File: config.mk
export PLATFORM = ihp-sg13g2
export DESIGN_NAME = nist04_pattern_gen_flat
export DESIGN_NICKNAME = d
export VERILOG_FILES = /design/src/rtl/nist04_pattern_gen_if.sv /design/src/rtl/nist04_pattern_gen.sv /design/src/flat_wrapper.sv
export SDC_FILE = /design/constraint.sdc
export NUM_CORES = 1
export LEC_CHECK = 0
export ABC_AREA = 1
export BUFFER_PORTS_ARGS = -buffer_cell sg13g2_buf_1
export CAP_MARGIN = 20
export CORE_MARGIN = 20
export CORE_UTILIZATION = 25
export CTS_CLUSTER_DIAMETER = 30
export DETAILED_ROUTE_END_ITERATION = 10
export SETUP_SLACK_MARGIN = 0.5
export SYNTH_ARGS = -nofsm -noshare
export SYNTH_HDL_FRONTEND = slang
export SYNTH_SLANG_ARGS = --single-unit
export TNS_END_PERCENT = 100
File: constraint.sdc
create_clock -name clk -period 1.1 [get_ports clk]
set_input_delay 0.055 -clock clk [delete_from_list [all_inputs] [get_ports clk]]
set_output_delay 0.055 -clock clk [all_outputs]
set_load 0.1 [all_outputs]
File: src/rtl/nist04_pattern_gen_if.sv
// nist04_pattern_gen_if: control and serial-stream signals of the longest-run stimulus source
interface nist04_pattern_gen_if;
  logic start;
  logic [1:0] mode;
  logic [1:0] cls_in;
  logic ready;
  logic bit_out;
  logic bit_valid;
  logic blk_first;
  logic cls_ack;
  logic busy;
  logic done;
  modport master (output start, mode, cls_in, ready, input bit_out, bit_valid, blk_first, cls_ack, busy, done);
  modport slave (input start, mode, cls_in, ready, output bit_out, bit_valid, blk_first, cls_ack, busy, done);
endinterface

File: src/rtl/nist04_pattern_gen.sv
// nist04_pattern_gen: serial 8-bit block source (raw LFSR or shaped longest-run class) for the NIST04 checker
module nist04_pattern_gen #(
  parameter int N_BLKS = 16,
  parameter logic [15:0] SEED = 16'hACE1
) (
  input logic clk,
  input logic rstn,
  nist04_pattern_gen_if.slave io
);
  localparam logic [1:0] IDLE = 2'd0, LOAD = 2'd1, SHIFT = 2'd2, DONE = 2'd3;
  logic [1:0] state, mode;
  logic [15:0] lfsr, lfsr_nxt;
  logic [7:0] blk, blk_nxt, src_lo;
  logic [1:0] src_hi;
  logic [2:0] bit_idx, run;
  logic [3:0] blk_idx;
  logic acc, last_bit, last_blk, load;
  assign lfsr_nxt = {lfsr[14:0], lfsr[15] ^ lfsr[13] ^ lfsr[12] ^ lfsr[10]};
  assign acc = state == SHIFT && io.ready;
  assign last_bit = acc && bit_idx == 3'd7;
  assign last_blk = blk_idx == 4'(N_BLKS - 1);
  assign load = state == LOAD || (last_bit && !last_blk);
  // block 0 uses the seed as-is; later blocks use the value after the boundary step
  assign src_lo = state == LOAD ? lfsr[7:0] : lfsr_nxt[7:0];
  assign src_hi = state == LOAD ? lfsr[15:14] : lfsr_nxt[15:14];
  assign run = io.cls_in == 2'd3 ? 3'd4 + {1'b0, src_hi} : {1'b0, io.cls_in} + 3'd1;
  // run ones, a zero, then filler masked to 1010.. so no filler run can reach the run length
  assign blk_nxt = mode == 2'b00 ? src_lo :
                   mode == 2'b10 ? 8'hFF :
                   mode == 2'b11 ? 8'h55 :
                   ~(8'hFF >> run) | (src_lo & (8'hAA >> ({1'b0, run} + 4'd1)));
  assign io.bit_valid = state == SHIFT;
  assign io.bit_out = state == SHIFT && blk[3'd7 - bit_idx];
  assign io.blk_first = state == SHIFT && bit_idx == 3'd0;
  assign io.cls_ack = load && mode == 2'b01;
  assign io.busy = state == LOAD || state == SHIFT;
  assign io.done = state == DONE;
  always_ff @(posedge clk) begin
    if (!rstn) begin
      state <= IDLE;
      mode <= 2'b00;
      lfsr <= SEED;
      blk <= 8'h00;
      bit_idx <= 3'd0;
      blk_idx <= 4'd0;
    end else begin
      if (state == IDLE && io.start) begin
        state <= LOAD;
        mode <= io.mode;
        lfsr <= SEED;
        bit_idx <= 3'd0;
        blk_idx <= 4'd0;
      end
      if (state == LOAD) state <= SHIFT;
      if (state == DONE) state <= IDLE;
      if (load) blk <= blk_nxt;
      if (acc) begin
        lfsr <= lfsr_nxt;
        bit_idx <= bit_idx + 3'd1;
      end
      if (last_bit) begin
        if (last_blk) state <= DONE;
        else blk_idx <= blk_idx + 4'd1;
      end
    end
  end
endmodule

File: src/flat_wrapper.sv
// flat-port wrapper written by rule: the top's interface ports become plain ports
module nist04_pattern_gen_flat 
#(
  parameter int N_BLKS = 16,
  parameter logic [15:0] SEED = 16'hACE1
)
  (clk, rstn, io_start, io_mode, io_cls_in, io_ready, io_bit_out, io_bit_valid, io_blk_first, io_cls_ack, io_busy, io_done);
  nist04_pattern_gen_if io_i ();
  input logic clk;
  input logic rstn;
  input wire logic [$bits(io_i.start)-1:0] io_start;
  input wire logic [$bits(io_i.mode)-1:0] io_mode;
  input wire logic [$bits(io_i.cls_in)-1:0] io_cls_in;
  input wire logic [$bits(io_i.ready)-1:0] io_ready;
  output wire logic [$bits(io_i.bit_out)-1:0] io_bit_out;
  output wire logic [$bits(io_i.bit_valid)-1:0] io_bit_valid;
  output wire logic [$bits(io_i.blk_first)-1:0] io_blk_first;
  output wire logic [$bits(io_i.cls_ack)-1:0] io_cls_ack;
  output wire logic [$bits(io_i.busy)-1:0] io_busy;
  output wire logic [$bits(io_i.done)-1:0] io_done;
  assign io_i.start = io_start;
  assign io_i.mode = io_mode;
  assign io_i.cls_in = io_cls_in;
  assign io_i.ready = io_ready;
  assign io_bit_out = io_i.bit_out;
  assign io_bit_valid = io_i.bit_valid;
  assign io_blk_first = io_i.blk_first;
  assign io_cls_ack = io_i.cls_ack;
  assign io_busy = io_i.busy;
  assign io_done = io_i.done;
  nist04_pattern_gen #(.N_BLKS(N_BLKS), .SEED(SEED)) u_core (.clk(clk), .rstn(rstn), .io(io_i));
endmodule
==> impl_metrics.yaml, run 1 <==
finish:
  final_cells: 362
  areaGrowthSynthToFinish_pct: 42.8
  final_nets: 365
  drive_gt1_frac: 0.276
  post-route-util: 0.375
  diodes: 0
pwr:
  pwr-share-comb: 0.158
  power_w: 0.00289
  swShare: 0.214
  vdd_drop_max_mv: 5.10
  powerDensity_nw_per_um2: 572
  p_leak_nw: 555
  intPower_w: 0.00227
  power_frac_clock: 0.231
  power_switching_w: 0.000617
  p_seq_frac: 0.610
outcome:
  status: "finished with violations"
  violations: "negative setup slack"
global_routing:
  grt_pass1_wl_mm: 12.2
  track_usage: 0.0428
  first_global_vias: 1941
  grt_antenna_before_repair: 0
  grt_max_degree: 9
  grt-ovfl-total: 0
drt:
  routed.top_layer: "Metal5"
  wl_metal3_mm: 3.44
  drt_wl_total_mm: 8.09
  via_count: 2009
  ant_nets: 0
  routedWlPerCell_um: 22.3
  drtIter0Drc: 95
  drt-metal2-wl_mm: 4.30
  firstDrtPassIters: 4
  vias_per_cell: 5.55
  route.detailed.drc: 0
  wl_metal4_um: 331
clock_network:
  cts_num_sinks: 35
  clk_pin_slew_worst_paths_ns: 0.05
  hold_buffers: 0
  cts_buffers: 9
  cts_tree: "built"
  insertion_delay_ns: 0.23
  cts_max_path_buffers: 2
  root_buffer: "buf_4"
  htreeDepth: 3
die:
  row_count: 30
  die_area_sq_um: 25200
  nWellTaps: 0
  coreArea_sq_um: 13400
  io_pins: 14
  die_y_um: 159
  dieWidth_um: 159
  start_util: 0.263
timing:
  relSlewSlack: 0.917
  finClkSkew_ns: 0.0125
  tightest_slew_ns: 0.208
  drv_fanout: 0
  rsz0062_at_grt: "true"
  fmax_mhz: 807
  fin_crit_ns: 1.24
  hold_viol_final: 0
  period_share: 1.13
  final.setup.tns_ns: -2.58
  setup_viol: 31
  setup_ws_ns: -0.139
  slew_viol_final: 0
synth:
  ys_types: 23
  ys.warnings.count: 1
  syn_area_per_cell_sq_um: 14.0
  synth.cell_area_sq_um: 3530
  ys_seq_elements: 35
  syn_inst: 253
  synth-seq-area-share: 0.485
worst_setup_path:
  cp.arrival_ns: 1.33
  cp_max_fo: 4
  cp-start-kind: "flip-flop"
  crit_required_ns: 1.19
  worst_setup_path_end_kind: "flip-flop"
  crit_type: "flip-flop to flip-flop"
flow_run:
  maxCapViolations: 0
placement:
  port-buffer-count: 13
  gp_congestion: 0.501
  hpwl_mm: 5.53
  numPlacedInstances: 314
  place_ws_ns: 0.0310
min_path:
  min_path_type: "input port to flip-flop"
-- synth_stat cells --
cell      instances  share of area
nand2_1          38          0.078
nand3_1           8          0.021
xnor2_1           2         0.0082
a21oi_1          31          0.080
nor2_2            3         0.0092
nand2_2           3         0.0092
buf_2             2         0.0051
nor2_1           37          0.076
or2_1             1         0.0026
inv_1            23          0.035
buf_8             1         0.0067
dfrbpq_1         35           0.49
o21ai_1          31          0.080
mux2_1            1         0.0051
buf_1             7          0.014
nor2b_1           4          0.010
nand2b_1          8          0.021
inv_4             1         0.0031
xor2_1            1         0.0041
a22oi_1          11          0.034
nor3_1            3         0.0077
tiehi             1         0.0021
nor4_1            1         0.0031
-- cells by family (layout without fill, tap and decap cells) --
group,count (synthesis),count (layout),synth area share
buf+inv,34,109,0.0647
simple gates,106,106,0.237
xor+xnor,3,3,0.0123
flops,35,35,0.485
compound gates,73,73,0.193
other cells,1,35,0.00205
mux,1,1,0.00514
-- flip-flops by register name, indices dropped and copies added, names as in the netlist --
register        count
u_core.lfsr        16
u_core.blk          8
u_core.bit_idx      3
u_core.mode         2
u_core.blk_idx      4
u_core.state        2
-- area by class of cell --
class,count,area (sq um)
fill,875,8400
sequential,35,1720
clock inverter,5,27.2
clock buffer,11,145
timing repair buffer,69,985
multi-input combinational,183,1750
tie,35,254
inverter,24,161
-- worst paths after layout --
check               startpoint           endpoint  slack (ns)  cells after the start
max            u_core.state[1]      u_core.blk[3]       -0.14                     12
min                 io_mode[0]     u_core.mode[0]        0.04                      3
max reg2reg    u_core.state[1]      u_core.blk[3]       -0.14                     12
min reg2reg  u_core.blk_idx[0]  u_core.blk_idx[0]        0.30                      1
-- cells in the final DEF, fill, tap and decap left out, types with 10 or more instances in the layout --
| master | instances |
|---|---|
| dfrbpq_1 | 32 |
| buf_4 | 10 |
| o21ai_1 | 31 |
| buf_8 | 16 |
| a22oi_1 | 11 |
| nand2_2 | 13 |
| nor2_2 | 19 |
| inv_1 | 22 |
| tiehi | 35 |
| nor2_1 | 21 |
| a21oi_1 | 23 |
| nand2_1 | 28 |
| buf_2 | 14 |
| buf_1 | 35 |
-- power groups by stage --
| stage | clock, W | combinational, W | sequential, W |
|---|---|---|---|
| after floorplan | 0 | 0.000219 | 0.00177 |
| after global placement | 0 | 0.000296 | 0.00178 |
| after detailed placement | 0 | 0.000302 | 0.00178 |
| after CTS | 0.000684 | 0.000396 | 0.00176 |
| after global routing | 0.000734 | 0.000494 | 0.00176 |
| final | 0.000668 | 0.000457 | 0.00176 |
-- what timing repair did --
action | CTS | global route
resized for setup | 64 | 28
setup endpoints to repair | 41 | 41
pin swaps | 8 | 13
setup buffers | 22 | 10
-- worst max-delay path, cell delays in order, from the launching register on --
cell      delay (ns)
dfrbpq_2        0.20
inv_4           0.03
nor2_2          0.08
buf_1           0.10
nand2_2         0.06
nor2_2          0.09
nand2_2         0.08
nand2_2         0.06
buf_2           0.10
buf_8           0.08
buf_8           0.07
o21ai_1         0.07
a21oi_1         0.08
-- stage by stage --
stage,instance area (sq um),hold WS (ns)
2_1_floorplan,3810,0.142
3_3_place_gp,4060,0.267
3_5_place_dp,4060,0.277
4_1_cts,4800,0.0307
5_1_grt,5050,0.0190
6_report,5050,0.0372
-- routing by layer --
layer,vias up,GRT usage
Metal5,-,0
Metal4,4,0.00107
Metal3,64,0.0664
Metal2,897,0.109
Metal1,1044,-
Note: power is estimated with default switching activity, not from simulation.
==> run 2: changes to the inputs <==
--- a/config.mk
+++ b/config.mk
@@ -5,7 +5,6 @@
 export SDC_FILE = /design/constraint.sdc
 export NUM_CORES = 1
 export LEC_CHECK = 0
-export ABC_AREA = 1
 export BUFFER_PORTS_ARGS = -buffer_cell sg13g2_buf_1
 export CAP_MARGIN = 20
 export CORE_MARGIN = 20
==> run 2 against run 1 <==
Against the previous run: the run still ends with negative setup slack unresolved; die area increased by 0.23%; count of clock-buffer cells in the layout decreased by 2; synthesized area increased by 0.31%; final cell count decreased by 13%; routed wire length decreased by 13%; total power decreased by 5.3%; critical endpoint is now io_cls_ack.
==> impl_metrics.yaml, run 2 <==
outcome:
  status: "finished with violations"
  violations: "negative setup slack"
synth:
  ys_types: 34
  ys_seq_elements: 35
  synth_area_leaders: "dfrbpq_1 (48%), nor2_1 (7.8%), o21ai_1 (6.1%), a21oi_1 (5.1%), nand2_1 (3.7%)"
  synth_xor_area_frac: 0.0164
  synthFlopType: "dfrbpq_1"
  synth_top_area_share: 0.484
  syn_inst: 224
  synth-simple-area-share: 0.231
  synth_compound_area_frac: 0.166
  ys.warnings.count: 1
  synth_common_cells: "nor2_1 (38), dfrbpq_1 (35), o21ai_1 (24), a21oi_1 (20), nand2_1 (18)"
  synth_comb_area_leader: "simple AND/OR/NAND/NOR gates"
  yosysTopAreaCell: "dfrbpq_1"
  synth-seq-area-share: 0.484
  synth_most_common_cell: "nor2_1"
  synth.cell_area_sq_um: 3540
  syn_area_per_cell_sq_um: 15.8
  synthMuxAreaShare: 0.0471
worst_setup_path:
  cp-start-kind: "flip-flop"
  cp.arrival_ns: 1.12
  worst_setup_path_end_kind: "output pin"
  reg2regPathDepth: 9
  cp_max_fo: 4
  crit_type: "flip-flop to output pin"
  rrSetupSlack_ns: -0.06
  crit_required_ns: 1.04
min_path:
  min_path_type: "input port to flip-flop"
  min_path_cells: 3
clock_network:
  cts_buffers: 9
  insertion_delay_ns: 0.23
  root_buffer: "buf_4"
  clk_pin_slew_worst_paths_ns: 0.04
  cts_num_sinks: 35
  hold_buffers: 0
  cts_max_path_buffers: 2
  cts_tree: "built"
  htreeDepth: 3
pwr:
  powerDensity_nw_per_um2: 578
  vdd_drop_max_mv: 13.3
  p_leak_nw: 567
  power_w: 0.00274
global_routing:
  grt-ovfl-total: 0
  first_global_vias: 1830
  grt_max_degree: 9
  grt_antenna_before_repair: 0
  track_usage: 0.0383
  grt_pass1_wl_mm: 11.0
drt:
  routed.top_layer: "Metal4"
  routedWlPerCell_um: 22.3
  firstDrtPassIters: 4
  drtIter0Drc: 86
  wl_metal4_um: 330
  ant_nets: 0
  vias_per_cell: 5.73
  drt-metal2-wl_mm: 3.75
  via_count: 1805
  route.detailed.drc: 0
  drt_wl_total_mm: 7.04
  wl_metal3_mm: 2.96
die:
  io_pins: 14
  nWellTaps: 0
  row_count: 30
  die_area_sq_um: 25300
  die_y_um: 159
  dieWidth_um: 159
  coreArea_sq_um: 13400
  start_util: 0.264
placement:
  port-buffer-count: 13
  gp_congestion: 0.479
  placed_area_sq_um: 4040
  hpwl_mm: 5.02
finish:
  layout.cells.most_common: "tiehi"
  areaGrowthSynthToFinish_pct: 33.7
  final_nets: 320
  design_area_sq_um: 4740
  largest_register: "u_core.lfsr"
  final_cell_mix: "tiehi (35), dfrbpq_1 (32), buf_1 (27), nor2_1 (24), o21ai_1 (24)"
  diodes: 0
  reg_top3: "u_core.lfsr (16), u_core.blk (8), u_core.blk_idx (4)"
  drive_gt1_frac: 0.260
  largest_reg_flops: 16
timing:
  hold_viol_final: 0
  period_share: 1.07
  fin_crit_ns: 1.17
  setup_viol: 10
  tightest_slew_ns: 0.225
  slew_viol_final: 0
  rsz0062_at_grt: "true"
  relSlewSlack: 0.910
  fmax_mhz: 852
  drv_fanout: 0
  finClkSkew_ns: 0.00458
  setup_ws_ns: -0.0737
flow_run:
  maxCapViolations: 0
==> run 2: per-stage QoR <==
stage / hold slack (ns) / TNS, ns / utilization / setup slack, ns / instances
after detailed placement: 0.249 / 0 / 0.301 / 0.0524 / 283
after CTS: 0.00446 / -0.0948 / 0.335 / -0.0709 / 312
after global routing: 0.00230 / -1.65 / 0.352 / -0.150 / 315
after floorplan: 0.165 / -0.471 / - / -0.278 / 258
after global placement: 0.237 / 0 / 0.301 / 0.0813 / 283
final: 0.0208 / -0.318 / 0.352 / -0.0737 / 315
==> run 2: area by class of cell <==
| class | instances | area [sq um] |
|---|---|---|
| multi-input cells | 169 | 1790 |
| inverters | 5 | 39.9 |
| clock buffers | 9 | 131 |
| clock inverters | 5 | 27.2 |
| flip-flops and latches | 35 | 1720 |
| repair buffers | 57 | 771 |
| tie cells | 35 | 254 |
| fillers | 886 | 8710 |
==> run 2: critical path, stage by stage, from the launching register on <==
cell	delay (ns)
dfrbpq_2	0.19
nand2b_2	0.16
inv_8	0.04
and4_1	0.17
a21oi_2	0.09
nor3_2	0.10
buf_8	0.13
==> run 2: path summary, 6_finish.rpt <==
kind | from | end
max reg2reg | u_core.state[0] | u_core.blk[3]
max | u_core.state[0] | io_cls_ack
min reg2reg | u_core.blk[3] | u_core.blk[3]
min | io_mode[0] | u_core.mode[0]
==> run 2: cells by family after synthesis <==
kind of cell,after synthesis
AO/OA/AOI/OAI,60
XOR/XNOR,4
buffers and inverters,19
flip-flops,35
multiplexers,7
other,1
AND/OR/NAND/NOR,98
==> run 2: power breakdown <==
| part | switching (W) | internal [W] | total, W |
|---|---|---|---|
| clock | 0.000307 | 0.000313 | 0.000620 |
| sequential | 0.0000236 | 0.00173 | 0.00175 |
| combinational | 0.000204 | 0.000158 | 0.000363 |
| total | 0.000535 | 0.00220 | 0.00274 |
==> run 2: repair_timing <==
action                     CTS  global route
setup endpoints to repair   41            41
setup buffers               15             3
pin swaps                   10            17
hold endpoints to repair     0             0
resized for setup           32            36
==> run 2: per-layer routing <==
metal   track usage  vias to the layer above
Metal4     0.000890                        0
Metal2       0.0966                      794
Metal5            0                        -
Metal1            -                      952
Metal3       0.0601                       59
==> run 3: changes to the inputs <==
--- a/config.mk
+++ b/config.mk
@@ -11,6 +11,7 @@
 export CORE_UTILIZATION = 25
 export CTS_CLUSTER_DIAMETER = 30
 export DETAILED_ROUTE_END_ITERATION = 10
+export MAX_ROUTING_LAYER = Metal4
 export SETUP_SLACK_MARGIN = 0.5
 export SYNTH_ARGS = -nofsm -noshare
 export SYNTH_HDL_FRONTEND = slang
==> run 3 against run 2 <==
Against the previous run: the flow still finishes with violations (negative setup slack); sequential cell count unchanged; maximum frequency about the same; final area unchanged; highest routed layer unchanged; final cell count unchanged; total power decreased by 0.21%; sequential share of layout area unchanged.
==> impl_metrics.yaml, run 3 (synthesized netlist as in run 2, its figures left out) <==
pwr:
  pwr-share-comb: 0.133
  p_seq_frac: 0.642
  powerDensity_nw_per_um2: 576
  vdd_drop_max_mv: 13.0
  swShare: 0.194
  intPower_w: 0.00220
  power_switching_w: 0.000529
  p_leak_nw: 567
  power_frac_clock: 0.225
die:
  die_area_sq_um: 25300
  row_count: 30
  start_util: 0.264
  dieWidth_um: 159
  coreArea_sq_um: 13400
  die_y_um: 159
  nWellTaps: 0
  io_pins: 14
drt:
  firstDrtPassIters: 4
  drtIter0Drc: 94
  drt_wl_total_mm: 7.02
  vias_per_cell: 5.77
  ant_nets: 0
  wl_metal4_um: 469
  wl_metal3_mm: 2.94
  routedWlPerCell_um: 22.3
  drt-metal2-wl_mm: 3.61
  via_count: 1818
  route.detailed.drc: 0
worst_setup_path:
  cp.arrival_ns: 1.12
  cp_num_cells: 6
  worst_setup_path_end_kind: "output pin"
  crit_type: "flip-flop to output pin"
  cpPeakStageDelay_ns: 0.19
  cp_max_fo: 4
  reg2regPathDepth: 9
  cp-start-kind: "flip-flop"
  crit_required_ns: 1.04
  path_buf_inv: 2
  cpMaxStageDelayCell: "dfrbpq_2"
  cp_cell_sequence: "nand2b_2 > inv_8 > and4_1 > a21oi_2 > nor3_2 > buf_8"
  cp_top_family: "simple AND/OR/NAND/NOR gates"
timing:
  slew_viol_final: 0
  period_share: 1.07
  hold_viol_final: 0
  tightest_slew_ns: 0.221
  rsz0062_at_grt: "true"
  setup_viol: 11
  setup_ws_ns: -0.0734
  drv_fanout: 0
  final.setup.tns_ns: -0.327
  finClkSkew_ns: 0.00432
  fin_crit_ns: 1.17
  fmax_mhz: 852
  relSlewSlack: 0.912
min_path:
  min_path_cells: 3
  min_path_type: "input port to flip-flop"
finish:
  areaGrowthSynthToFinish_pct: 33.7
  layout.cells.most_common: "tiehi"
  largest_register: "u_core.lfsr"
  final_cells: 315
  reg_top3: "u_core.lfsr (16), u_core.blk (8), u_core.blk_idx (4)"
  diodes: 0
  final_nets: 320
  drive_gt1_frac: 0.260
  design_area_sq_um: 4740
  final_cell_mix: "tiehi (35), dfrbpq_1 (32), buf_1 (27), nor2_1 (24), o21ai_1 (24)"
  largest_reg_flops: 16
outcome:
  violations: "negative setup slack"
  status: "finished with violations"
flow_run:
  maxCapViolations: 0
clock_network:
  cts_buffers: 9
  cts_num_sinks: 35
  cts_max_path_buffers: 2
  insertion_delay_ns: 0.22
  cts_tree: "built"
  clk_pin_slew_worst_paths_ns: 0.04
  htreeDepth: 3
  hold_buffers: 0
  root_buffer: "buf_4"
global_routing:
  grt_antenna_before_repair: 0
  first_global_vias: 1852
  track_usage: 0.0532
  grt_max_degree: 9
  grt-ovfl-total: 0
  grt_pass1_wl_mm: 11.1
placement:
  port-buffer-count: 13
  placed_area_sq_um: 4040
  numPlacedInstances: 283
  gp_congestion: 0.590
  hpwl_mm: 5.02
-- run 3: cell counts in the layout (fill, tap and decap cells not counted) --
Identical to the previous run, type by type.
-- run 3: worst min-delay path: stages --
cell,delay (ns)
buf_1,0.06
nand2_1,0.04
a21oi_1,0.06
-- run 3: area by class of cell --
type	count	area (sq um)
fill	886	8710
sequential	35	1720
inverter	5	39.9
multi-input combinational	169	1790
tie	35	254
timing repair buffer	57	771
clock buffer	9	131
clock inverter	5	27.2
-- run 3: worst paths after layout --
kind                   start              to  slack, ns
min reg2reg    u_core.blk[3]   u_core.blk[3]       0.30
max          u_core.state[0]      io_cls_ack      -0.07
max reg2reg  u_core.state[0]   u_core.blk[3]      -0.07
min               io_mode[0]  u_core.mode[0]       0.03
-- run 3: stage by stage --
stage	power, W	hold WS, ns	util	setup slack [ns]
after CTS	0.00273	0.00446	0.335	-0.0709
after floorplan	0.00198	0.165	-	-0.278
after detailed placement	0.00205	0.249	0.301	0.0524
after global routing	0.00284	0.00230	0.352	-0.150
after global placement	0.00204	0.237	0.301	0.0813
final	0.00273	0.0257	0.352	-0.0734
-- run 3: what timing repair did --
item,in CTS,in global routing
pin swaps,10,17
endpoints found under the hold margin,0,0
gates resized for setup,32,36
endpoints found under the setup margin,41,41
setup buffers,15,3
-- run 3: per-layer routing --
metal   vias up  global-route usage  part of all wire
Metal1      952                   -                 -
Metal2      804              0.0963              0.51
Metal3       62              0.0601              0.42
Metal4        0            0.000890             0.067
Metal5        -                   -                 0
-- run 3: power groups by stage --
stage               registers [W]  clock network [W]  logic (W)
finish                    0.00175           0.000614   0.000364
global route              0.00175           0.000691   0.000393
CTS                       0.00175           0.000644   0.000332
detailed placement        0.00177                  0   0.000275
global placement          0.00177                  0   0.000273
floorplan                 0.00176                  0   0.000223
